==> config.mk <==
export PLATFORM = asap7
export DESIGN_NAME = floor_request_dispatcher_flat
export DESIGN_NICKNAME = d
export VERILOG_FILES = /design/src/rtl/floor_request_dispatcher_if.sv /design/src/rtl/floor_request_dispatcher.sv /design/src/flat_wrapper.sv
export SDC_FILE = /design/constraint.sdc
export NUM_CORES = 1
export LEC_CHECK = 0
export ABC_AREA = 1
export CAP_MARGIN = 20
export CORE_UTILIZATION = 55
export CORNER = WC
export DETAILED_ROUTE_END_ITERATION = 8
export DONT_BUFFER_PORTS = 1
export PLACE_DENSITY = 0.7
export SLEW_MARGIN = 30
export SYNTH_ARGS = -nofsm -noshare
export SYNTH_HDL_FRONTEND = slang
export SYNTH_HIERARCHICAL = 1
export SYNTH_MINIMUM_KEEP_SIZE = 0
export SYNTH_SLANG_ARGS = --single-unit
==> constraint.sdc <==
# times in ps, capacitances in fF
create_clock -name clk -period 434 [get_ports clk]
set_input_delay 86.8 -clock clk [delete_from_list [all_inputs] [get_ports clk]]
set_output_delay 86.8 -clock clk [all_outputs]
set_load 0.5 [all_outputs]
==> src/rtl/floor_request_dispatcher_if.sv <==
// Call-button / elevator-controller bundle seen by the floor request dispatcher.
// master: the dispatcher itself. slave: the environment (buttons + controller).
interface floor_request_dispatcher_if;
  logic [3:0] btn_call;
  logic [1:0] cur_floor;
  logic       door_open;
  logic [1:0] req_floor;
  logic       req_valid;
  logic [3:0] pending;
  logic       fault;

  modport master (
    input  btn_call, cur_floor, door_open,
    output req_floor, req_valid, pending, fault
  );

  modport slave (
    output btn_call, cur_floor, door_open,
    input  req_floor, req_valid, pending, fault
  );
endinterface

==> src/rtl/floor_request_dispatcher.sv <==
// Floor request dispatcher: debounces 4 call buttons into latched requests and
// hands them one at a time to the elevator controller in SCAN order.
// Optional WAIT_ARRIVE watchdog enabled by defining DISPATCH_TIMEOUT_EN.

// One call-button lane: 2-FF synchronizer plus saturating debounce counter.
// press pulses for one cycle when a stable-high run reaches DEBOUNCE_CYCLES.
module floor_btn_lane #(
  parameter int DEBOUNCE_CYCLES = 16
) (
  input  logic clk,
  input  logic reset,
  input  logic btn,
  output logic press
);
  localparam int CW = $clog2(DEBOUNCE_CYCLES + 1);
  localparam logic [CW-1:0] CNT_MAX = CW'(DEBOUNCE_CYCLES);
  localparam logic [CW-1:0] CNT_ARM = CW'(DEBOUNCE_CYCLES - 1);

  logic [1:0]    sync;
  logic [CW-1:0] cnt;

  // synchronize, then count stable-high cycles; any low sample restarts the run
  always_ff @(posedge clk or negedge reset) begin
    if (!reset) begin
      sync <= '0;
      cnt  <= '0;
    end else begin
      sync <= {sync[0], btn};
      if (!sync[1])            cnt <= '0;
      else if (cnt != CNT_MAX) cnt <= cnt + 1'b1;
    end
  end

  // fires on the edge the count reaches the limit; saturation blocks re-trigger
  assign press = sync[1] && (cnt == CNT_ARM);
endmodule

module floor_request_dispatcher #(
  parameter int DEBOUNCE_CYCLES = 16,
  parameter int TIMEOUT_CYCLES  = 1024
) (
  input  logic                        clk,
  input  logic                        reset,
  floor_request_dispatcher_if.master  bus
);
  localparam int NUM_LANES = 4;

  typedef enum logic [1:0] {IDLE, DISPATCH, WAIT_ARRIVE, WAIT_CLOSE} state_t;

  state_t               state, state_nxt;
  logic [NUM_LANES-1:0] press, clr;
  logic [NUM_LANES-1:0] pending, pending_nxt;
  logic [1:0]           req_floor, req_floor_nxt;
  logic                 req_valid, req_valid_nxt;
  logic                 dir_up, dir_up_nxt;
  logic [1:0]           target;
  logic                 target_up;
  logic [NUM_LANES-1:0] above_eq, below, above, below_eq;
  logic                 arrived;

  // per-floor input conditioning
  for (genvar i = 0; i < NUM_LANES; i++) begin : g_lane
    floor_btn_lane #(.DEBOUNCE_CYCLES(DEBOUNCE_CYCLES)) u_lane (
      .clk   (clk),
      .reset (reset),
      .btn   (bus.btn_call[i]),
      .press (press[i])
    );
  end

  function automatic logic [1:0] lowest(input logic [NUM_LANES-1:0] v);
    lowest = '0;
    for (int i = NUM_LANES - 1; i >= 0; i--) if (v[i]) lowest = 2'(i);
  endfunction

  function automatic logic [1:0] highest(input logic [NUM_LANES-1:0] v);
    highest = '0;
    for (int i = 0; i < NUM_LANES; i++) if (v[i]) highest = 2'(i);
  endfunction

  // SCAN target: keep direction while requests lie ahead, otherwise reverse
  always_comb begin
    above_eq  = pending & (4'b1111 << bus.cur_floor);
    below     = pending & ~above_eq;
    above     = pending & (4'b1110 << bus.cur_floor);
    below_eq  = pending & ~above;
    target    = '0;
    target_up = dir_up;
    if (dir_up) begin
      if (|above_eq) target = lowest(above_eq);
      else begin
        target_up = 1'b0;
        target    = highest(below);
      end
    end else begin
      if (|below_eq) target = highest(below_eq);
      else begin
        target_up = 1'b1;
        target    = lowest(above);
      end
    end
  end

  assign arrived = (bus.cur_floor == req_floor) && bus.door_open;

`ifdef DISPATCH_TIMEOUT_EN
  localparam int TW = $clog2(TIMEOUT_CYCLES + 1);
  logic [TW-1:0] wait_cnt;
  logic          timed_out;
  logic          fault, fault_nxt;

  // cycles spent in WAIT_ARRIVE; zero on every entry
  always_ff @(posedge clk or negedge reset) begin
    if (!reset)                    wait_cnt <= '0;
    else if (state != WAIT_ARRIVE) wait_cnt <= '0;
    else                           wait_cnt <= wait_cnt + 1'b1;
  end

  assign timed_out = (state == WAIT_ARRIVE) && (wait_cnt == TW'(TIMEOUT_CYCLES - 1));
`endif

  // next state, request register updates and pending retirement
  always_comb begin
    state_nxt     = state;
    req_floor_nxt = req_floor;
    req_valid_nxt = req_valid;
    dir_up_nxt    = dir_up;
    clr           = '0;
`ifdef DISPATCH_TIMEOUT_EN
    fault_nxt     = 1'b0;
`endif
    case (state)
      IDLE:        if (|pending) state_nxt = DISPATCH;
      DISPATCH: begin
        req_floor_nxt = target;
        dir_up_nxt    = target_up;
        req_valid_nxt = 1'b1;
        state_nxt     = WAIT_ARRIVE;
      end
      WAIT_ARRIVE: begin
        // arrival beats a coincident timeout: the request was served
        if (arrived) begin
          clr[req_floor] = 1'b1;
          req_valid_nxt  = 1'b0;
          state_nxt      = WAIT_CLOSE;
        end
`ifdef DISPATCH_TIMEOUT_EN
        else if (timed_out) begin
          clr[req_floor] = 1'b1;
          req_valid_nxt  = 1'b0;
          fault_nxt      = 1'b1;
          state_nxt      = IDLE;
        end
`endif
      end
      WAIT_CLOSE:  if (!bus.door_open) state_nxt = IDLE;
      default:     state_nxt = IDLE;
    endcase
    // a press landing on the retire cycle is dropped
    pending_nxt = (pending | press) & ~clr;
  end

  // registered state and outputs
  always_ff @(posedge clk or negedge reset) begin
    if (!reset) begin
      state     <= IDLE;
      pending   <= '0;
      req_floor <= '0;
      req_valid <= 1'b0;
      dir_up    <= 1'b1;
    end else begin
      state     <= state_nxt;
      pending   <= pending_nxt;
      req_floor <= req_floor_nxt;
      req_valid <= req_valid_nxt;
      dir_up    <= dir_up_nxt;
    end
  end

`ifdef DISPATCH_TIMEOUT_EN
  // one-cycle watchdog pulse
  always_ff @(posedge clk or negedge reset) begin
    if (!reset) fault <= 1'b0;
    else        fault <= fault_nxt;
  end
  assign bus.fault = fault;
`else
  logic unused_timeout;
  assign unused_timeout = ^TIMEOUT_CYCLES;
  assign bus.fault      = 1'b0;
`endif

  assign bus.pending   = pending;
  assign bus.req_floor = req_floor;
  assign bus.req_valid = req_valid;
endmodule
==> src/flat_wrapper.sv <==
// flat-port wrapper written by rule: the top's interface ports become plain ports
module floor_request_dispatcher_flat 
#(
  parameter int DEBOUNCE_CYCLES = 16,
  parameter int TIMEOUT_CYCLES  = 1024
)
  (clk, reset, bus_btn_call, bus_cur_floor, bus_door_open, bus_req_floor, bus_req_valid, bus_pending, bus_fault);
  floor_request_dispatcher_if bus_i ();
  input  logic clk;
  input  logic reset;
  input wire logic [$bits(bus_i.btn_call)-1:0] bus_btn_call;
  input wire logic [$bits(bus_i.cur_floor)-1:0] bus_cur_floor;
  input wire logic [$bits(bus_i.door_open)-1:0] bus_door_open;
  output wire logic [$bits(bus_i.req_floor)-1:0] bus_req_floor;
  output wire logic [$bits(bus_i.req_valid)-1:0] bus_req_valid;
  output wire logic [$bits(bus_i.pending)-1:0] bus_pending;
  output wire logic [$bits(bus_i.fault)-1:0] bus_fault;
  assign bus_i.btn_call = bus_btn_call;
  assign bus_i.cur_floor = bus_cur_floor;
  assign bus_i.door_open = bus_door_open;
  assign bus_req_floor = bus_i.req_floor;
  assign bus_req_valid = bus_i.req_valid;
  assign bus_pending = bus_i.pending;
  assign bus_fault = bus_i.fault;
  floor_request_dispatcher #(.DEBOUNCE_CYCLES(DEBOUNCE_CYCLES), .TIMEOUT_CYCLES(TIMEOUT_CYCLES)) u_core (.clk(clk), .reset(reset), .bus(bus_i));
endmodule
* Word level (Yosys, flattened, before mapping) *
Cells that the tools add are included.

storage, ports and cells
  register bits = 38
  bits of input ports = 9
  output and inout port bits = 8

cells by class
  $add $sub $neg = 4
  order comparisons = 2
  eq/ne operators = 19
  shift-type cells = 2
  mux-type cells = 38
  bitwise logic cells = 9
  reductions and logical operators = 13

operators with widths
  kind                   number
  $mux W5                8
  $mux W2                18
  $add A5 B1 Y5 const B  4
  $and A4 B4 Y4          5
  $eq A5 B4 Y1 const B   4
  $ne A5 B5 Y1 const B   4
  $ne A2 B1 Y1 const B   6
  $not A4 Y4             3
  $reduce_or A4 Y1       3
  $mux W4                2
  $pmux W2 S4            1
  $shl A4 B2 Y4 const A  2
  $mux W1                7
  $logic_and A1 B1 Y1    6
  $eq A2 B2 Y1 const B   2
  $or A4 B4 Y4           1
  $lt A2 B3 Y1 const B   1
  $reduce_and A3 Y1      1
  $demux W1 S2           1
  $eq A2 B1 Y1 const B   1
  $eq A2 B2 Y1           1
  $ge A2 B1 Y1 const B   1
  $logic_not A2 Y1       1
  $ne A2 B2 Y1 const B   1
  3 further kinds        3

* Depth between registers and ports, before layout *
Gate-level depths: netlist of the first run.

  depth in word-level cells = 9
  gate-level depth with buffers = 6
  gate-level depth less buffers = 6

* Hierarchy *
Netlist of the first run, hierarchy kept.

modules (own cells, without submodules)
  module                                         instances  cells each  area each (sq um)
  floor_btn_lane at u_core.g_lane[1].u_lane ...  3          32          5.147
  floor_request_dispatcher                       1          92          11.810
  floor_btn_lane at u_core.g_lane[0].u_lane      1          35          5.147

* Worst setup path before layout of the first run *
Ideal clock, no wire load.

  kind = reg-to-reg
  from = register u_core.state[0]
  to = register u_core.dir_up
  arrival time = 266.7 ps
  slack = 131.5 ps
  cell stages (with the launch flop) = 7
  clock period less this slack = 302.5 ps
  cells stage by stage = DFFASRHQNx1 INVx3 NAND2x2 INVx2 AND3x1 NAND2x1 NAND2x1

between the ends
  longest elaborated chain between the ends = 1

RTL lines
  what                      RTL line                         source
  start: declaration        floor_request_dispatcher.sv:50   state_t state, state_nxt;
  start signal: assignment  floor_request_dispatcher.sv:172  state <= state_nxt;
  $eq A2 B1 Y1              floor_request_dispatcher.sv:132  case (state)
  end signal: assignment    floor_request_dispatcher.sv:176  dir_up <= dir_up_nxt;
  end: declaration          floor_request_dispatcher.sv:55   logic dir_up, dir_up_nxt;

Every way passes these cells.
A chain may end at the register's enable or synchronous reset.

* Worst setup path after layout of the first run *
  from = register u_core.req_floor[0] (netlist: u_core/bus.req_floor[0])
  to = output bus_req_floor[0]

RTL lines
  what                      RTL line                         source
  start: declaration        floor_request_dispatcher.sv:53   logic [1:0] req_floor, req_floor_nxt;
  start signal: assignment  floor_request_dispatcher.sv:174  req_floor <= req_floor_nxt;
  end: declaration          flat_wrapper.sv:14               output wire logic [$bits(bus_i.req_floor)-1:0] bus_req_floor;

No word-level cell between the ends.

==> results by group, run 1 <==
Run status
  – Status: finished, final reports clean

GRT
  – First-pass GRT wire length: ~760 um
  – Pin count of the biggest net entering global routing: 39
  – Total gr overflow: 0
  – Vias in the first global route: 1,743
  – Gr usage total: 6.647%

Clocking
  – CTS tree: built
  – Post-CTS setup buffer count: 0
  – CTS sink count: 38
  – Worst-Skew Late Latency: 79 ps
  – Quantity of hold-fixing buffers added after cts: 10
  – Clock-pin transition on the worst setup and hold timing paths: ~54 ps
  – Max Buffers Root-to-Sink: 2
  – H-tree Lvls: 2
  – Num CTS Buffers: 5
  – Clock root cell: BUFx2

Layout
  – Area delta synth->final: 13.14%
  – Layout Nets: 278
  – Fraction of layout cells with a size suffix above 1: 24.44%
  – Finished Core Util: between 60% and 70%
  – Antenna Diode Count: 0
  – Cell area after layout: 36.65 um2
  – FILL cells: 322

Floorplan
  – Core box area: 57.56 um2
  – Full die area: 93.59 um2
  – Core Rows: 28
  – Chip width: ~9.7 um
  – Io pins: 17
  – Die height: 9.674 um
  – Starting Density: 56.28%

Place
  – Detailed Place HPWL: 345.6 um
  – I/O Buffers: 0
  – Placed Area: 34.96 um2
  – Pre-CTS WS: ~120 ps
  – Placer Congestion: 0.5339

Routing
  – Vias per inst: about 5.7
  – Initial DRT Pass Iterations: 2
  – Antenna Nets Post-Route: 0
  – Final WL: 445 um
  – Routed WL per cell: around 1.4 um
  – DR vias: 1,858
  – Drt drc: 0
  – Initial detailed-routing violation count: 14

Timing
  – Clock skew: 9.440 ps
  – RSZ-0062 raised after global routing: no
  – Setup violators final: 0
  – Final worst-path cycle share: 84.17%
  – Worst rel slew slack: 66.91%
  – Fin. max-slew vios: 0
  – Fin crit period: 365.3 ps
  – Pin slew with the least headroom to its limit: 105.9 ps
  – Final worst slack: 68.71 ps
  – F_max: 2738 MHz
  – Total negative slack: 0 ps
  – Final Hold Vio Count: 0

Worst setup path
  – CP bufs+invs: 1
  – CP Cell Sequence: INVx1
  – Critical path launch point type: flop
  – Reg2reg start: u_core/state[1]$_DFFE_PN0P_
  – Worst EP arrival: about 280 ps
  – CP max FO: 5
  – CP startpoint: u_core/bus.req_floor[0]$_DFFE_PN0P_
  – Worst setup EP type: primary output
  – Largest stage delay, worst path: 137 ps
  – Worst path top cell family by delay: flip-flops
  – Crit path kind: flop to primary output
  – Req. time, crit path: approximately 350 ps
  – Slowest-stage cell, CP: DFFASRHQNx1

Yosys
  – Yosys warnings: 37
  – Seq/Total Area, Yosys: 44.46%
  – Synth area leaders: DFFASRHQNx1, NAND2x1, AOI21x1
  – Cells after Synth: 223
  – Post-Synthesis Cell Area: 32.40 um2
  – #FFs+latches synth: 38
  – Synth cell types: 28
  – Area leader, netlist: DFFASRHQNx1
  – Area share of the largest cell type after synthesis: roughly 44%
  – Syn Area/Cell: between 0.1 and 0.15 um2

Power and ir drop
  – Pwr Density: 6676 nW/um2
  – Leak Pwr: between 200 and 300 nW
  – VDD IR max: 0.001868 V

Worst hold path
  – Class of the worst hold path: input port to flop
  – Hold Crit Start: bus_door_open

Flow run
  – Max Cap Viol: 0
## worst paths after layout
check,cells past startpoint,to,slack [ps]
max,1,bus_req_floor[0],69
min,2,u_core/state[0]$_DFFE_PN0P_,9
max reg2reg,6,u_core/bus.pending[1]$_DFF_PN0_,118
min reg2reg,1,u_core/g_lane[1].u_lane/sync[1]$_DFF_PN0_,58
max in group asynchronous,2,u_core/dir_up$_DFFE_PN1P_,340
min in group asynchronous,2,u_core/g_lane[1].u_lane/cnt[1]$_DFFE_PN0P_,21
## cells in the final DEF, fill, tap and decap left out, types with 4 or more instances in the layout
| master | Yosys | final |
|---|---|---|
| TIEHIx1 | 5 | 38 |
| NOR3x1 | 5 | 5 |
| AOI21x1 | 20 | 20 |
| NAND3x1 | 4 | 4 |
| INVx2 | 16 | 16 |
| NOR2x1 | 20 | 20 |
| NAND2x1 | 32 | 32 |
| NOR2x2 | 4 | 4 |
| DFFASRHQNx1 | 38 | 38 |
| NAND2x2 | 9 | 9 |
| AND2x2 | 7 | 7 |
| AND3x1 | 4 | 4 |
| INVx1 | 24 | 24 |
| BUFx2 | 1 | 14 |
| OAI21x1 | 12 | 12 |
## cell usage after synthesis
master       instances
XNOR2x2              1
OR3x1                1
INVx3                1
NOR2x2               4
NAND3x1              4
AND3x2               3
AOI21x1             20
INVx1               24
OA21x2               2
NAND2x2              9
AND2x2               7
NOR2x1              20
NAND3x2              3
XOR2x1               1
INVx4                1
XNOR2x1              1
AND4x1               3
AND3x1               4
NAND2x1             32
BUFx2                1
DFFASRHQNx1         38
INVx2               16
OAI21x1             12
TIEHIx1              5
TIELOx1              1
NOR3x1               5
BUFx6f               3
AND3x4               1
## layout make-up
| type | instances | area (um2) | share of cell area, % |
|---|---|---|---|
| Clock buffer | 8 | 0.8894 | 2.426 |
| Inverter | 42 | 2.143 | 5.847 |
| Multi-Input combinational cell | 133 | 15.08 | 41.13 |
| Sequential cell | 38 | 14.41 | 39.30 |
| Tap cell | 56 | 1.633 | 4.455 |
| Tie cell | 39 | 1.706 | 4.654 |
| Timing Repair Buffer | 10 | 0.8019 | 2.188 |
## per-layer routing
metal / vias up / routed length [um] / part of all wire, % / track usage (%)
M4: 15 / 32 / 7.2 / 2.432
M1: 724 / - / - / -
M5: 0 / 15 / 3.4 / 2.536
M7: - / 0 / 0 / 0
M2: 1056 / 171 / 38 / 14.74
M3: 63 / 226 / 51 / 12.96
M6: 0 / 0 / 0 / 0
## power breakdown
group | internal (mW) | switching [mW]
Clock | 0.0273 | 0.0254
Combinational | 0.0347 | 0.0566
Sequential | 0.0802 | 0.0201
Total | 0.142 | 0.102
## stage by stage
stage	power, mW	hold WS, ps	std cells
after global routing	0.2548	3.021	326
final	0.2447	9.128	326
after detailed placement	0.1917	48.08	308
after CTS	0.2467	5.920	326
after floorplan	0.1848	43.96	256
after global placement	0.1913	47.58	308
## cells by family (layout without fill, tap and decap cells)
family	Yosys count	in the layout	share of synthesized area [%]
flops	38	38	44.46
xor+xnor	3	3	1.575
buf+inv	46	60	8.191
simple gates	96	96	32.81
other cells	6	39	0.8101
compound gates	34	34	12.15
## registers in the layout (all words and copies together), names as in the netlist
signal	cells
u_core/dir_up	1
u_core/g_lane.u_lane/cnt	20
u_core/g_lane.u_lane/sync	8
u_core/bus.req_valid	1
u_core/bus.pending	4
u_core/bus.req_floor	2
u_core/state	2
Note: power is estimated with default switching activity, not from simulation.
==> inputs of run 2 (changes only) <==
--- a/config.mk
+++ b/config.mk
@@ -5,13 +5,13 @@
 export SDC_FILE = /design/constraint.sdc
 export NUM_CORES = 1
 export LEC_CHECK = 0
-export ABC_AREA = 1
+export ABC_AREA = 0
 export CAP_MARGIN = 20
 export CORE_UTILIZATION = 55
 export CORNER = WC
 export DETAILED_ROUTE_END_ITERATION = 8
 export DONT_BUFFER_PORTS = 1
-export PLACE_DENSITY = 0.7
+export PLACE_DENSITY = 0.73
 export SLEW_MARGIN = 30
 export SYNTH_ARGS = -nofsm -noshare
 export SYNTH_HDL_FRONTEND = slang
==> constraint.sdc (replaced) <==
# times in ps, capacitances in fF
create_clock -name clk -period 330 [get_ports clk]
set_input_delay 66 -clock clk [delete_from_list [all_inputs] [get_ports clk]]
set_output_delay 66 -clock clk [all_outputs]
set_load 0.5 [all_outputs]
==> run 2 against run 1 <==
- routed wire length is 1.1% lower
- non-clock buffer count grew 18
- die area is 14% lower
- hold slack worse by 5.7 ps
- register-to-register slack worse by 110 ps
- critical path depth grew 4
- count of clock-buffer cells in the layout shrank 2
- cell area down 12%
- global-route usage up 0.64 points
- critical path type is now flop to flop
==> results by group, run 2 <==
Clocking
  – Max Buffers Root-to-Sink: 2
  – CTS tree: built
  – H-tree Lvls: 2
  – Num CTS Buffers: 5
  – Clock root cell: BUFx2
  – Worst-Skew Late Latency: ~76 ps
  – CTS sink count: 38
  – Clock-pin transition on the worst setup and hold timing paths: a little under 50 ps

Timing
  – Setup violators final: 0
  – F_max: between 3000 and 4000 MHz
  – Final worst-path cycle share: 97.80%
  – Final Hold Vio Count: 0
  – Total negative slack: 0 ps
  – Fin crit period: between 300 and 400 ps
  – Fin. max-slew vios: 0
  – Pin slew with the least headroom to its limit: ~180 ps
  – RSZ-0062 raised after global routing: no
  – Clock skew: ~7.3 ps
  – Worst rel slew slack: 44.48%

Routing
  – Antenna Nets Post-Route: 0
  – Drt drc: 0
  – Wl on M2: 145 um
  – Initial DRT Pass Iterations: 4
  – Initial detailed-routing violation count: 42
  – Vias per inst: 5.935
  – Routed WL per cell: 1.507 um
  – M3 wire len: 239 um
  – M4 routed WL: 38 um
  – DR vias: 1,733
  – Final WL: around 440 um

Floorplan
  – Chip width: between 8 and 9 um
  – Full die area: 80.91 um2
  – Core Rows: 25
  – Die height: 8.995 um
  – Io pins: 17
  – Core box area: 47.02 um2
  – Starting Density: a little under three fifths

Worst hold path
  – Class of the worst hold path: input port to asynchronous set/reset pin

Yosys
  – Seq/Total Area, Yosys: 53.52%
  – Synth cell types: 27
  – Count leader, synth: DFFASRHQNx1
  – Yosys warnings: 37
  – Area share of the largest cell type after synthesis: 53.52%
  – Cells after Synth: 176
  – Synth area leaders: DFFASRHQNx1, AND2x2, INVx1
  – Commonest register cell after synthesis: DFFASRHQNx1
  – Post-Synthesis Cell Area: 26.92 um2
  – Synth cell count leaders: DFFASRHQNx1, INVx1, AND2x2
  – #FFs+latches synth: 38
  – Area leader, netlist: DFFASRHQNx1
  – FFs w/ async S/R, synth: 100.0%
  – Syn Area/Cell: 0.1529 um2

Worst setup path
  – R2R cell count: 5
  – Crit path kind: flop to flop
  – Worst EP arrival: 364 ps
  – Largest stage delay, worst path: around 100 ps
  – Req. time, crit path: 372 ps
  – Slowest-stage cell, CP: DFFASRHQNx1
  – Worst path top cell family by delay: simple AND/OR/NAND/NOR gates
  – CP max FO: 3
  – Stages on worst setup path: 5
  – Critical path launch point type: flop
  – CP Cell Sequence: OR4x2 > OR3x1 > INVx2 > INVx1 > AOI22x1
  – Worst setup EP type: flop
  – CP bufs+invs: 2

Layout
  – FILL cells: 258
  – Biggest register: u_core/g_lane.u_lane/cnt
  – Max reg flops: 20
  – Fraction of layout cells with a size suffix above 1: 32.23%
  – Layout Nets: 252
  – Reg area: 14.41 um2
  – Multi-input logic area: 10.61 um2
  – Commonest non-fill, non-tap cells in the layout: DFFASRHQNx1, TIEHIx1, BUFx2
  – Area delta synth->final: 20.15%
  – Top flop regs: u_core/g_lane.u_lane/cnt: 20 flops, u_core/g_lane.u_lane/sync: 8 flops, u_core/bus.pending: 4 flops
  – Cell area after layout: 32.34 um2
  – Antenna Diode Count: 0
  – Finished Core Util: 68.78%

GRT
  – First-pass GRT wire length: 730 um
  – Gr usage total: between 7 and 8%
  – Vias in the first global route: approximately 1,700
  – Pin count of the biggest net entering global routing: 39
  – Total gr overflow: 0

Place
  – Detailed Place HPWL: 335.9 um
  – Placed Area: around 31 um2
  – I/O Buffers: 0
  – Placer Congestion: 0.5878

Power and ir drop
  – VDD IR max: 0.002794 V
  – Design Power: 0.2750 mW
  – Pwr Density: 8504 nW/um2
  – Leak Pwr: 294.5 nW

Run status
  – Status: finished, final reports clean

Flow run
  – Max Cap Viol: 0
[run 2: layout make-up]
| type | instances | share of cell area [%] |
|---|---|---|
| clock buffers | 6 | 1.668 |
| inverters | 32 | 4.824 |
| multi-input cells | 99 | 32.82 |
| flip-flops and latches | 38 | 44.54 |
| well taps | 50 | 4.509 |
| tie cells | 39 | 5.275 |
| repair buffers | 28 | 6.357 |
[run 2: where the power goes]
group / internal, mW / switching [mW] / total [mW]
clock: 0.0201 / 0.0307 / 0.0508
combinational: 0.0501 / 0.0465 / 0.0968
sequential: 0.106 / 0.0213 / 0.127
[run 2: layer usage]
layer | vias to the layer above | global-route usage, % | share of wire (%)
M4 | 15 | 2.518 | 8.6
M2 | 958 | 13.81 | 33
M7 | - | 0 | 0
M5 | 0 | 3.132 | 3.6
M3 | 99 | 16.01 | 54
M1 | 661 | - | -
M6 | 0 | 0 | 0
[run 2: cells by family (layout without fill, tap and decap cells)]
logic type	Yosys count	in the layout	share of synthesized area (%)
simple gates	59	59	20.21
flops	38	38	53.52
buf+inv	33	66	6.067
compound gates	31	31	13.60
xor+xnor	9	9	5.634
other cells	6	39	0.9751
[run 2: worst paths after layout]
check / from / slack, ps / to
setup / recovery: u_core/g_lane[2].u_lane/cnt[2]$_DFFE_PN0P_ / 7 / u_core/bus.pending[2]$_DFF_PN0_
hold / removal: reset / 3 / u_core/g_lane[1].u_lane/cnt[4]$_DFFE_PN0P_
setup reg to reg: u_core/g_lane[2].u_lane/cnt[2]$_DFFE_PN0P_ / 7 / u_core/bus.pending[2]$_DFF_PN0_
hold reg to reg: u_core/g_lane[1].u_lane/sync[0]$_DFF_PN0_ / 65 / u_core/g_lane[1].u_lane/sync[1]$_DFF_PN0_
max in group asynchronous: reset / 242 / u_core/dir_up$_DFFE_PN1P_
min in group clk: bus_btn_call[0] / 8 / u_core/g_lane[0].u_lane/sync[0]$_DFF_PN0_
[run 2: metrics by stage]
stage / std cells / hold WS (ps) / setup slack, ps
after global routing: 292 / 0.4438 / 1.743
after floorplan: 209 / 23.16 / 0.8925
after detailed placement: 277 / 27.84 / 17.17
final: 292 / 3.447 / 7.274
after global placement: 277 / 26.62 / 21.39
after CTS: 292 / 5.402 / 8.920
[run 2: timing repair]
item	4_1_cts	5_1_grt
setup buffers	0	0
setup endpoints to repair	0	0
hold buffers	9	0
hold endpoints to repair	42	0
resized for setup	0	0
==> inputs of run 3 (changes only) <==
--- a/config.mk
+++ b/config.mk
@@ -9,9 +9,10 @@
 export CAP_MARGIN = 20
 export CORE_UTILIZATION = 55
 export CORNER = WC
+export CTS_BUF_LIST = BUFx8_ASAP7_75t_R
 export DETAILED_ROUTE_END_ITERATION = 8
 export DONT_BUFFER_PORTS = 1
-export PLACE_DENSITY = 0.73
+export PLACE_DENSITY = 0.7
 export SLEW_MARGIN = 30
 export SYNTH_ARGS = -nofsm -noshare
 export SYNTH_HDL_FRONTEND = slang
==> constraint.sdc (replaced) <==
# times in ps, capacitances in fF
create_clock -name clk -period 338 [get_ports clk]
set_input_delay 67.6 -clock clk [delete_from_list [all_inputs] [get_ports clk]]
set_output_delay 67.6 -clock clk [all_outputs]
set_load 0.5 [all_outputs]
==> run 3 against run 2 <==
- hold slack better by 19 ps
- count of clock-buffer cells in the layout unchanged
- clock skew decreased by 4.0 ps
- register-to-register slack gained 10 ps
- cell area grew 2.3%
- cell count grew 1.0%
- largest cell class unchanged
- largest power group unchanged
- highest routed layer unchanged
==> results by group, run 3 (synthesis gave the netlist of run 2 again) <==
Run status
  – Status: finished, final reports clean

Layout
  – Layout Nets: 253
  – Biggest register: u_core/g_lane.u_lane/cnt
  – Commonest non-fill, non-tap cells in the layout: DFFASRHQNx1, TIEHIx1, BUFx2
  – Finished Core Util: 70.33%
  – Area delta synth->final: 22.86%
  – Cell area after layout: ~33 um2
  – Max reg flops: 20
  – Top flop regs: u_core/g_lane.u_lane/cnt: 20 flops, u_core/g_lane.u_lane/sync: 8 flops, u_core/bus.pending: 4 flops
  – Fraction of layout cells with a size suffix above 1: about a third
  – Antenna Diode Count: 0

Routing
  – M3 wire len: 232 um
  – Initial detailed-routing violation count: 19
  – Routed WL per cell: 1.468 um
  – M4 routed WL: 36 um
  – Initial DRT Pass Iterations: 4
  – Drt drc: 0
  – Wl on M2: about 150 um
  – Vias per inst: slightly below 6
  – DR vias: 1,754
  – Antenna Nets Post-Route: 0
  – Final WL: 433 um

Place
  – Placer Congestion: approximately 0.59
  – Placed Area: 31.06 um2
  – I/O Buffers: 0
  – Detailed Place HPWL: between 300 and 400 um

Timing
  – Worst rel slew slack: 46.52%
  – Total negative slack: 0 ps
  – Pin slew with the least headroom to its limit: 171.1 ps
  – Setup violators final: 0
  – Clock skew: 3.309 ps
  – F_max: 3121 MHz
  – Final Hold Vio Count: 0
  – Final worst-path cycle share: 94.79%
  – Fin. max-slew vios: 0
  – RSZ-0062 raised after global routing: no
  – Fin crit period: 320.4 ps

Worst setup path
  – Worst setup EP type: flop
  – Worst EP arrival: ~350 ps
  – Critical path launch point type: flop
  – Crit path kind: flop to flop
  – R2R setup slack: 18 ps
  – CP max FO: 3
  – Req. time, crit path: around 370 ps

Power and ir drop
  – Int Power: 0.2021 mW
  – VDD IR max: around 0.0023 V
  – Logic pwr share: 31.1%
  – Leak Pwr: between 300 and 400 nW
  – Clock power frac: 27.9%
  – Net switching power: 0.1031 mW
  – Part of the power in registers: roughly 41%
  – Design Power: roughly 0.31 mW
  – Switching share of power: 33.74%
  – Pwr Density: between 9000 and 10,000 nW/um2

Floorplan
  – Full die area: roughly 81 um2
  – Core Rows: 25
  – Die height: 8.995 um
  – Io pins: 17
  – Chip width: 8.995 um
  – Starting Density: between 50% and 60%
  – Core box area: roughly 47 um2

GRT
  – First-pass GRT wire length: 741 um
  – Gr usage total: 7.294%
  – Vias in the first global route: 1,690
  – Pin count of the biggest net entering global routing: 39
  – Total gr overflow: 0

Clocking
  – Max Buffers Root-to-Sink: 2
  – Clock-pin transition on the worst setup and hold timing paths: 24 ps
  – Clock root cell: BUFx8
  – CTS sink count: 38
  – Num CTS Buffers: 5
  – Worst-Skew Late Latency: around 67 ps
  – Post-CTS Resized: 0
  – H-tree Lvls: 2
  – CTS tree: built

Worst hold path
  – Class of the worst hold path: input port to asynchronous set/reset pin

Flow run
  – Max Cap Viol: 0
## run 3: area by class of cell
class,count,area (um2)
Fill cell,226,13.95
Clock inverter,2,0.1458
Timing Repair Buffer,29,2.129
Sequential cell,38,14.41
Multi-Input combinational cell,99,10.61
Tap cell,50,1.458
Clock buffer,6,1.050
Tie cell,39,1.706
Inverter,32,1.560
## run 3: repair_timing
action	4_1_cts	5_1_grt
hold endpoints to repair	42	2
setup endpoints to repair	0	1
hold buffers	7	2
setup buffers	0	2
## run 3: power groups by stage
stage	Clock [mW]	Combinational, mW	Sequential, mW
after global routing	0.0885	0.100	0.127
after CTS	0.0860	0.0938	0.125
after floorplan	0	0.0720	0.128
after global placement	0	0.0888	0.126
final	0.0852	0.0950	0.125
after detailed placement	0	0.0905	0.127
## run 3: path summary, 6_finish.rpt
check                      cells after the start                                        end                                        from
max                                            5            u_core/bus.pending[2]$_DFF_PN0_  u_core/g_lane[2].u_lane/cnt[2]$_DFFE_PN0P_
min                                            1        u_core/bus.req_floor[1]$_DFFE_PN0P_                                       reset
max reg2reg                                    5            u_core/bus.pending[2]$_DFF_PN0_  u_core/g_lane[2].u_lane/cnt[2]$_DFFE_PN0P_
min reg2reg                                    1  u_core/g_lane[0].u_lane/sync[1]$_DFF_PN0_   u_core/g_lane[0].u_lane/sync[0]$_DFF_PN0_
max in group asynchronous                      1                  u_core/dir_up$_DFFE_PN1P_                                       reset
min in group clk                               2            u_core/bus.pending[2]$_DFF_PN0_                            bus_cur_floor[1]
## run 3: critical path, cell delays in order, from the launching register on
cell         delay, ps
DFFASRHQNx1        102
OR4x2               85
OR3x1               53
INVx2               12
INVx1               13
AOI22x1             19
## run 3: stage by stage
step | instances | hold slack, ps | worst slack (ps)
finish | 295 | 22.50 | 17.59
global route | 295 | 24.24 | 7.691
CTS | 291 | 0.1995 | 6.387
detailed placement | 276 | 27.41 | 6.616
global placement | 276 | 27.12 | 14.56
floorplan | 209 | 24.76 | 7.965
## run 3: routing by layer
metal  vias up  GRT usage, %  share of wire, %
M7           -             0                 0
M6           0             0                 0
M5           0         2.692               3.7
M4          19         2.781               8.3
M3          93         15.29                54
M2         980         14.85                34
M1         662             -                 -
